File: config.mk
export PLATFORM = asap7
export DESIGN_NAME = fetch_unit
export DESIGN_NICKNAME = d
export VERILOG_FILES = /design/src/rtl/cpu_pkg.sv /design/src/rtl/pc_reg.sv /design/src/rtl/fetch_unit.sv
export SDC_FILE = /design/constraint.sdc
export NUM_CORES = 1
export LEC_CHECK = 0
export ABC_AREA = 1
export BUFFER_PORTS_ARGS = -buffer_cell BUFx2_ASAP7_75t_R
export CAP_MARGIN = 10
export CELL_PAD_IN_SITES_DETAIL_PLACEMENT = 0
export CELL_PAD_IN_SITES_GLOBAL_PLACEMENT = 1
export CORE_MARGIN = 3
export CORE_UTILIZATION = 38
export CORNER = WC
export CTS_CLUSTER_DIAMETER = 50
export DETAILED_ROUTE_END_ITERATION = 8
export GPL_TIMING_DRIVEN = 0
export MAX_ROUTING_LAYER = M5
export PLACE_DENSITY = 0.81
export SLEW_MARGIN = 40
export SYNTH_ARGS = -nofsm -noshare
export SYNTH_HDL_FRONTEND = slang
export SYNTH_HIERARCHICAL = 1
export SYNTH_MINIMUM_KEEP_SIZE = 0
export SYNTH_SLANG_ARGS = --single-unit
File: constraint.sdc
# times in ps, capacitances in fF
create_clock -name clk -period 435 [get_ports clk]
set_clock_uncertainty 5 [all_clocks]
set_input_delay 21.75 -clock clk [delete_from_list [all_inputs] [get_ports clk]]
set_output_delay 21.75 -clock clk [all_outputs]
set_load 1 [all_outputs]
File: src/rtl/cpu_pkg.sv
// Shared definitions for the S-Machine CPU.
// Contents:
//   ADDR_W / INST_W - program counter and instruction word widths.
//   fetch_state_t   - fetch FSM state encoding.
//   HALT_WORD_DEF   - default instruction encoding that stops fetching.
package cpu_pkg;

  localparam int ADDR_W = 8;
  localparam int INST_W = 16;

  localparam logic [INST_W-1:0] HALT_WORD_DEF = 16'hFFFF;

  typedef enum logic [1:0] {
    IDLE   = 2'd0,
    FETCH  = 2'd1,
    HALTED = 2'd2
  } fetch_state_t;

endpackage

File: src/rtl/pc_reg.sv
// Program counter register for the fetch stage.
// Ports:
//   clk, reset - clock and asynchronous active-high reset (pc <= RESET_PC)
//   load       - load target into pc; takes priority over inc
//   inc        - advance pc by one, wrapping modulo 256
//   target     - value loaded when load is high
//   pc         - current program counter
module pc_reg
  import cpu_pkg::*;
#(
  parameter logic [ADDR_W-1:0] RESET_PC = 8'h00
) (
  input  logic              clk,
  input  logic              reset,
  input  logic              load,
  input  logic              inc,
  input  logic [ADDR_W-1:0] target,
  output logic [ADDR_W-1:0] pc
);

  always_ff @(posedge clk or posedge reset) begin
    if (reset) begin
      pc <= RESET_PC;
    end else if (load) begin
      pc <= target;
    end else if (inc) begin
      pc <= pc + 8'd1;  // carry out is dropped on purpose
    end
  end

endmodule

File: src/rtl/fetch_unit.sv
// Instruction fetch stage: drives the PC into the combinational instruction
// memory, captures the returned word into ir and hands it to the decoder
// over a valid/ready handshake. Execute redirects override everything;
// a HALT_WORD stops fetching until a redirect or reset.
// Ports:
//   clk, reset       - clock and asynchronous active-high reset
//   mem_addr/mem_data - instruction memory address out / word in
//   ir, ir_pc        - captured instruction and its fetch address
//   ir_valid/ir_ready - handshake to the decoder
//   redirect_valid/redirect_target - control-flow change from execute
//   halted           - high while in HALTED
//
// state  | meaning
// -------+-----------------------------------------------------------
// IDLE   | one bubble cycle after reset, no fetch
// FETCH  | fetch one word per cycle whenever ir is free or being taken
// HALTED | halt word seen; pc frozen, ir may still drain
module fetch_unit
  import cpu_pkg::*;
#(
  parameter logic [ADDR_W-1:0] RESET_PC  = 8'h00,
  parameter logic [INST_W-1:0] HALT_WORD = HALT_WORD_DEF
) (
  input  logic              clk,
  input  logic              reset,
  output logic [ADDR_W-1:0] mem_addr,
  input  logic [INST_W-1:0] mem_data,
  output logic [INST_W-1:0] ir,
  output logic [ADDR_W-1:0] ir_pc,
  output logic              ir_valid,
  input  logic              ir_ready,
  input  logic              redirect_valid,
  input  logic [ADDR_W-1:0] redirect_target,
  output logic              halted
);

  fetch_state_t      state;
  logic [ADDR_W-1:0] pc;
  logic              fire;
  logic              is_halt;

  assign fire     = (state == FETCH) && (!ir_valid || ir_ready) && !redirect_valid;
  assign is_halt  = (mem_data == HALT_WORD);
  assign mem_addr = pc;

  pc_reg #(
    .RESET_PC (RESET_PC)
  ) u_pc_reg (
    .clk    (clk),
    .reset  (reset),
    .load   (redirect_valid),
    .inc    (fire && !is_halt),
    .target (redirect_target),
    .pc     (pc)
  );

  always_ff @(posedge clk or posedge reset) begin
    if (reset) begin
      state    <= IDLE;
      ir       <= '0;
      ir_pc    <= '0;
      ir_valid <= 1'b0;
      halted   <= 1'b0;
    end else if (redirect_valid) begin
      // Flush wins even over a same-cycle accept from the decoder.
      state    <= FETCH;
      ir_valid <= 1'b0;
      halted   <= 1'b0;
    end else begin
      // Default accept; overridden below when a fetch refills ir.
      if (ir_valid && ir_ready) begin
        ir_valid <= 1'b0;
      end
      case (state)
        IDLE: begin
          state <= FETCH;
        end
        FETCH: begin
          if (fire) begin
            ir       <= mem_data;
            ir_pc    <= pc;
            ir_valid <= 1'b1;
            if (is_halt) begin
              state  <= HALTED;
              halted <= 1'b1;
            end
          end
        end
        HALTED: begin
          halted <= 1'b1;
        end
        default: begin
          state <= IDLE;
        end
      endcase
    end
  end

endmodule

== After elaboration in Yosys (flattened, before gate mapping) ==
Cells that the tools add are included.
W data, S select, Z words.
Word-level totals
  input port bits: 28
  flip-flop bits (word level): 36
  word-level logic and storage cells: 42
  output and inout port bits: 34
Operators by class
  equal/unequal tests: 6
  bitwise gates (word level): 1
  multiplexer cells: 14
  $add $sub $neg: 1
  reduce and logical (&&, ||, !) cells: 14
Operators with widths (count)
  $eq A16 B16 Y1 const B: 1
  $mux W8: 2
  $reduce_and A3 Y1: 3
  $add A8 B1 Y8 const B: 1
  $mux W1: 7
  $mux W2: 3
  $ne A3 B3 Y1 const B: 2
  $pmux W2 S3: 1
  $logic_and A1 B1 Y1: 4
  $logic_not A1 Y1: 3
  $reduce_bool A3 Y1: 1
  $eq A2 B1 Y1 const B: 1
  $eq A2 B2 Y1 const B: 1
  $logic_not A2 Y1: 1
  $ne A2 B2 Y1 const B: 1
  $pmux W1 S2: 1
  $reduce_bool A2 Y1: 1
  $logic_or A1 B1 Y1: 1
  $not A1 Y1: 1

== Logic depth before layout (Yosys ltp) ==
Gate-level depths: netlist (run 1).
  depth after elaboration: 7
  mapped depth: 11
  gate-level depth less buffers: 9

== Hierarchy ==
The synthesis (run 1) kept the hierarchy.
By module, submodules not included
  fetch_unit: area each 20.776 um^2, times used 1, seq. area each 10.614 um^2, cells each 149
  pc_reg: area each 8.617 um^2, times used 1, seq. area each 3.033 um^2, cells each 61

== Least setup slack after synthesis (run 1) ==
No wires, ideal clock.
  kind: register to register
  from: register state[1]
  to: register u_pc_reg.pc[0]
  data arrival time: 403.8 ps
  stages on the path, launching flop included: 11
  required time: 395.0 ps
  path slack: -8.8 ps
  setup time: 35.0 ps
  period minus slack after synthesis: 443.8 ps
  path buffers: 2
  path through: DFFASRHQNx1 -> INVx3 -> NOR2x2 -> NAND2x2 -> NOR2x2 -> BUFx12f -> BUFx12f -> AND2x2 -> NOR2x2 -> AO22x1 -> AO21x1
On the way
  cells in the longest elaborated chain, start to end: 5
Ends and longest elaborated chain
  from (decl): line fetch_unit.sv:37  | fetch_state_t state;
  from (signal assigned): line fetch_unit.sv:59  | state <= IDLE;
  from (signal assigned): line fetch_unit.sv:66  | state <= FETCH;
  from (signal assigned): line fetch_unit.sv:76  | state <= FETCH;
  $eq A2 B1 Y1: line fetch_unit.sv:42  | assign fire = (state == FETCH) && (!ir_valid || ir_ready) && !redirect_valid;
  $logic_and A1 B1 Y1 (2 in series): line fetch_unit.sv:42
  $logic_and A1 B1 Y1: line fetch_unit.sv:52  | .inc (fire && !is_halt),
  $reduce_bool A2 Y1 (no source line)
  to (signal assigned): line pc_reg.sv:25  | pc <= target;
  to (signal assigned): line pc_reg.sv:27  | pc <= pc + 8'd1;
  to (decl): line pc_reg.sv:18  | output logic [ADDR_W-1:0] pc
No other way between the ends.
A chain may end at the register's enable or synchronous reset.

== Worst setup path after layout (run 1) ==
  from: register state[1]
  to: register u_pc_reg.pc[4]
The elaborated chain is that of the path after synthesis.

==> results of run 1 <==
[kinds of logic after synthesis]
logic type,Yosys count,synth area share (%)
compound gates,55,20.4
xor+xnor,2,1.09
buf+inv,52,11.4
flops,36,46.4
other cells,2,0.298
simple gates,63,20.4
[power by group through the flow]
stage | registers, uW | logic [uW] | clock network (uW)
floorplan | 91.5 | 49.9 | 0
global placement | 92.5 | 74.4 | 0
detailed placement | 92.7 | 75.3 | 0
CTS | 90.9 | 82.5 | 45.7
global route | 91.8 | 86.2 | 47.6
finish | 90.8 | 80.2 | 44.6
[cells in the mapped netlist (2+ instances only)]
cell         instances
INVx1               39
DFFASRHQNx1         36
NOR2x1              34
AO21x1              20
NAND2x1             15
AO21x2              10
OAI21x1              9
AND2x2               5
AOI21x1              5
AO22x1               4
INVx2                4
NOR2x2               4
AOI22x1              3
BUFx12f              3
NAND2x2              3
OA21x2               2
TIEHIx1              2
XOR2x2               2
[what timing repair did]
| item | CTS | global route |
|---|---|---|
| gates resized for setup | 1 | 0 |
| setup buffers | 7 | 2 |
| hold buffers | 50 | 1 |
| endpoints found under the setup margin | 8 | 5 |
| pin swaps | 3 | 3 |
| hold endpoints to repair | 50 | 1 |
[per-stage QoR]
stage               total power (uW)  instance area (um2)  hold slack [ps]  TNS [ps]  utilization [%]
floorplan                        141                 30.9             5.69     -10.5                -
global placement                 167                 37.2             47.0      -143             50.8
detailed placement               168                 37.5             37.9      -136             51.2
CTS                              219                 42.4            0.375         0             57.9
global route                     226                 42.4             5.58         0             57.8
finish                           216                 42.4             10.1         0             57.8
[layout make-up]
cell class                 instances  area (um2)  area share (%)
sequential                        36        13.6            32.2
inverter                          46        2.26            5.34
multi-input combinational        120        12.4            29.3
timing repair buffer             123        9.13            21.5
buffer                             5       0.831            1.96
tie                               36        1.57            3.72
clock buffer                       7       0.642            1.51
clock inverter                     1      0.0729           0.172
tap                               62        1.81            4.27
[worst min path at each step]
stage,slack (ps),depth (start not counted),endpoint,start
5_1_grt,6,5,u_pc_reg/pc[6],redirect_target[6]
3_5_place_dp,38,2,ir_pc[7],reset
6_report,10,5,u_pc_reg/pc[7],redirect_target[7]
3_3_place_gp,47,2,halted,redirect_valid
2_1_floorplan,6,1,halted,redirect_valid
4_1_cts,0.4,4,halted,redirect_valid
[critical path, cell delays in order, from the launching register on]
cell and delay, ps:
DFFASRHQNx1 116, INVx3 24, NOR2x2 21, NAND2x2 27, NOR2x2 27, BUFx12f 34
AND2x4 35, NOR2x2 31, BUFx3 35, AOI22x1 18, OAI21x1 16
[routing by layer]
layer | global-route usage [%] | vias to the layer above | wire length (um) | part of all wire (%)
M2 | 8.38 | 1167 | 271 | 37
M5 | 2.53 | 0 | 65 | 9.0
M6 | - | 0 | 0 | 0
M7 | - | - | 0 | 0
M4 | 1.81 | 42 | 69 | 9.5
M1 | - | 931 | - | -
M3 | 7.48 | 107 | 317 | 44
[cell usage in the layout (no fill, tap or decap), types with 4 or more instances in the layout]
| master | Yosys | routed |
|---|---|---|
| AO21x1 | 20 | 20 |
| AO21x2 | 10 | 10 |
| AND2x2 | 5 | 4 |
| AOI21x1 | 5 | 5 |
| DFFASRHQNx1 | 36 | 36 |
| NOR2x2 | 4 | 4 |
| OAI21x1 | 9 | 9 |
| NOR2x1 | 34 | 34 |
| INVx1 | 39 | 38 |
| TIEHIx1 | 2 | 36 |
| NAND2x1 | 15 | 15 |
| BUFx2 | 1 | 127 |
| INVx2 | 4 | 5 |
==> impl_metrics.json, run 1 <==
{
  "outcome": "finished, final reports clean",
  "hold_class": "input port to register",
  "routed_wl_um": 723,
  "route.vias.total": 2247,
  "syn_to_final_growth_pct": 44.1,
  "post-route-period-util_pct": 94.7,
  "dieArea_um2": 219,
  "p_int_uw": 141,
  "ant_nets": 0,
  "placeableCoreArea_um2": 73.2,
  "crit_type": "register to register",
  "dp.cells": 369,
  "start_util_pct": 40.1,
  "tightest_slew_ps": 119,
  "grt_overflow": 0,
  "drc": 0,
  "synth.area.top_cells": "DFFASRHQNx1 46%, NOR2x1 10%, AO21x1 6.0%",
  "final_cell_count_no_fill": 436,
  "clk_pin_slew_ps": 54,
  "dp_hpwl_um": 582,
  "fp-row-count": 31,
  "cp.required_ps": 488,
  "grt_max_degree": 14,
  "r2r_slack_ps": 23,
  "htree_levels": 2,
  "netlist_area_um2": 29.4,
  "switching_share_pct": 34.4,
  "cts-root-buf": "BUFx2",
  "grt.total_usage_pct": 5.34,
  "synth_top_area_cell": "DFFASRHQNx1",
  "cp-end-kind": "register",
  "clk_latency_ps": 78,
  "largest_reg_flops": 16,
  "synth_cell_type_count": 28,
  "drtIter0Drc": 17,
  "netSwitchingPower_uw": 74.1,
  "synth_top_cell_area_share_pct": 46.4,
  "cts_made_buffers": 5,
  "maxCapViolCount": 0,
  "chipHeight_um": 14.8,
  "syn_inst": 210,
  "relSlewSlack_pct": 62.9,
  "clock-sinks": 36,
  "port_buffers": 61,
  "dp_slack_ps": -30.8,
  "cp-start-kind": "register",
  "cp_data_arrival_time_ps": 465,
  "grt_pass1_vias": 2216,
  "reg2reg_depth": 10,
  "post_drt_wl_per_cell_um": 1.66,
  "cts.path.max_buffers": 2,
  "place.gp.congestion": 0.551,
  "hold_viol": 0,
  "die_x_um": 14.8,
  "power_frac_seq_pct": 42.1,
  "report.final.slew_viol_count": 0,
  "r2r_start": "state[1]",
  "fin_ws_ps": 22.9,
  "viasPerCell": 5.15,
  "io_pins": 62,
  "synth-seq-cells": 36,
  "drtPass1Iterations": 5,
  "max_freq_ghz": 2.43,
  "yosys_most_used_dff": "DFFASRHQNx1",
  "final.fill_count": 418,
  "r2r_end": "u_pc_reg/pc[4]",
  "setup_viol": 0,
  "power_density_mw_per_mm2": 5090,
  "clkPwrFrac_pct": 20.7,
  "diodes": 0,
  "syn_avg_cell_area_um2": 0.140,
  "cp-startpoint": "state[1]",
  "drive_gt1_share_pct": 46.3,
  "crit_path_end": "u_pc_reg/pc[4]",
  "vdd_drop_max_mv": 1.41,
  "critical_path_peak_fanout": 10,
  "ys_async_sr_fraction_pct": 100,
  "cts_tree": "built",
  "pwr-share-comb_pct": 37.2,
  "yosysWarningCount": 33,
  "nets": 401,
  "grt_pass1_wl_um": 1140,
  "ys_seq_area_share_pct": 46.4,
  "leakage_uw": 0.403,
  "rsz0062_at_grt": "no",
  "min_period_ps": 412
}
Note: power is estimated with default switching activity, not from simulation.
==> run 2, diff against run 1 <==
--- a/config.mk
+++ b/config.mk
@@ -10,7 +10,6 @@
 export CAP_MARGIN = 10
 export CELL_PAD_IN_SITES_DETAIL_PLACEMENT = 0
 export CELL_PAD_IN_SITES_GLOBAL_PLACEMENT = 1
-export CORE_MARGIN = 3
 export CORE_UTILIZATION = 38
 export CORNER = WC
 export CTS_CLUSTER_DIAMETER = 50
@@ -21,6 +20,4 @@
 export SLEW_MARGIN = 40
 export SYNTH_ARGS = -nofsm -noshare
 export SYNTH_HDL_FRONTEND = slang
-export SYNTH_HIERARCHICAL = 1
-export SYNTH_MINIMUM_KEEP_SIZE = 0
 export SYNTH_SLANG_ARGS = --single-unit
==> impl_metrics.json, run 2 <==
{
  "outcome": "finished, final reports clean",
  "yosysWarningCount": 1,
  "grt_overflow": 0,
  "drtPass1Iterations": 3,
  "clkPwrFrac_pct": 15.7,
  "largest_reg_flops": 16,
  "dp_hpwl_um": 486,
  "cts_tree": "built",
  "post-route-period-util_pct": 90.6,
  "hold_viol": 0,
  "m2_length_um": 247,
  "report.final.slew_viol_count": 0,
  "drc": 0,
  "yosys_most_used_dff": "DFFASRHQNx1",
  "hold_class": "input port to register",
  "route.vias.total": 2224,
  "power_frac_seq_pct": 40.6,
  "reg2reg_depth": 6,
  "cts.path.max_buffers": 2,
  "die_x_um": 10.8,
  "nets": 373,
  "crit_type": "register to register",
  "cp-end-kind": "register",
  "tightest_slew_ps": 103,
  "setup_viol": 0,
  "cts_post_setup_buffers_inserted": 0,
  "placeableCoreArea_um2": 75.6,
  "io_pins": 62,
  "maxUsedRoutingLayer": "M5",
  "synth-seq-cells": 36,
  "leakage_uw": 0.366,
  "ff_latch_area_um2": 13.6,
  "route.m3.wl_um": 293,
  "netlist_area_um2": 29.6,
  "drtIter0Drc": 56,
  "cp-start-kind": "register",
  "start_util_pct": 39.1,
  "ant_nets": 0,
  "ys_seq_area_share_pct": 46.2,
  "synth_top_area_cell": "DFFASRHQNx1",
  "maxCapViolCount": 0,
  "cp_data_arrival_time_ps": 437,
  "p_int_uw": 178,
  "min_period_ps": 394,
  "max_freq_ghz": 2.54,
  "routed_wl_um": 628,
  "grt_pass1_vias": 2216,
  "power_density_mw_per_mm2": 6710,
  "port_buffers": 61,
  "clk_pin_slew_ps": 51,
  "hold_ws_ps": 4.95,
  "place.gp.congestion": 0.508,
  "dieArea_um2": 117,
  "synth_top_cell_area_share_pct": 46.2,
  "grt_max_degree": 15,
  "syn_avg_cell_area_um2": 0.140,
  "grt_pass1_wl_um": 1010,
  "diodes": 0,
  "synth.area.top_cells": "DFFASRHQNx1 46%, AND3x1 7.4%, AO21x2 6.9%",
  "clk_latency_ps": 78,
  "cp.required_ps": 478,
  "vdd_drop_max_mv": 1.33,
  "switching_share_pct": 34.4,
  "fp-row-count": 32,
  "critical_path_peak_fanout": 5,
  "grt.total_usage_pct": 9.05,
  "post_drt_wl_per_cell_um": 1.54,
  "yosys-top-cells-count": "36 x DFFASRHQNx1, 36 x INVx1, 25 x AND3x1",
  "rsz0062_at_grt": "no",
  "cts_made_buffers": 5,
  "m4WireLength_um": 58,
  "viasPerCell": 5.44,
  "chipHeight_um": 10.8,
  "mostFrequentLayoutCells": "102 x BUFx2, 36 x DFFASRHQNx1, 36 x TIEHIx1, 35 x INVx1, 25 x AND3x1",
  "ys_async_sr_fraction_pct": 100,
  "syn_inst": 211,
  "cts-root-buf": "BUFx2",
  "drive_gt1_share_pct": 45.2,
  "syn_to_final_growth_pct": 37.1,
  "synth_cell_type_count": 26,
  "worstHoldPathCells": 3,
  "multi_input_area_um2": 13.5,
  "netSwitchingPower_uw": 93.4,
  "setup_tns_ps": 0,
  "layout_commonest_cell": "BUFx2",
  "clock-sinks": 36,
  "final.fill_count": 449,
  "htree_levels": 2,
  "relSlewSlack_pct": 67.8,
  "pwr-share-comb_pct": 43.7
}
[run 2: cell type report]
type | instances | share of cell area (%)
timing repair buffer | 92 | 17.0
sequential | 36 | 33.7
multi-input combinational | 128 | 33.2
tap | 64 | 4.60
clock buffer | 7 | 1.58
tie | 36 | 3.88
buffer | 8 | 1.65
inverter | 38 | 4.35
[run 2: metal layers]
layer | up-vias | track usage, %
M1 | 892 | -
M2 | 1189 | 14.9
M3 | 109 | 13.9
M4 | 34 | 2.64
M5 | 0 | 2.52
M6 | 0 | -
M7 | - | -
[run 2: worst max-delay path, stage by stage, from the launching register on]
cell         delay, ps
DFFASRHQNx1        134
NOR2x2              47
NAND2x2             35
NOR2x1              37
XOR2x2              64
NAND2x2             18
NAND3x2             22
[run 2: repair_timing]
item / in CTS / in global routing
endpoints found under the setup margin: 0 / 0
hold buffers: 29 / 0
hold endpoints to repair: 60 / 0
gates resized for setup: 0 / 0
[run 2: per-stage QoR]
step,worst slack [ps],cell area (um2),util (%),power [uW],instances
2_1_floorplan,68.8,31.1,-,190,246
3_3_place_gp,50.7,37.4,49.5,227,371
3_5_place_dp,46.1,37.8,50.0,229,373
4_1_cts,40.2,40.5,53.6,274,409
5_1_grt,21.3,40.5,53.6,283,409
6_report,40.8,40.5,53.6,272,409
[run 2: cells by family (layout without fill, tap and decap cells)]
logic type	after synthesis	count (layout)	share of synthesized area (%)
buffers and inverters	46	145	8.14
other	1	36	0.148
XOR/XNOR	4	4	2.17
AO/OA/AOI/OAI	46	46	16.5
AND/OR/NAND/NOR	78	78	26.9
flip-flops	36	36	46.2
[run 2: final timing paths]
path	start	endpoint	slack, ps
max in group asynchronous	reset	ir[8]	361
setup reg to reg	u_pc_reg.pc[0]	u_pc_reg.pc[5]	41
hold / removal	redirect_valid	halted	5
hold reg to reg	halted	halted	80
min in group asynchronous	reset	ir[0]	18
setup / recovery	u_pc_reg.pc[0]	u_pc_reg.pc[5]	41
[run 2: power groups by stage]
stage                     clock [uW]  sequential [uW]  combinational [uW]
after floorplan                    0              112                78.9
after global placement             0              113                 115
after detailed placement           0              113                 116
after CTS                       43.3              110                 120
after global routing            45.5              112                 126
final                           42.8              110                 119
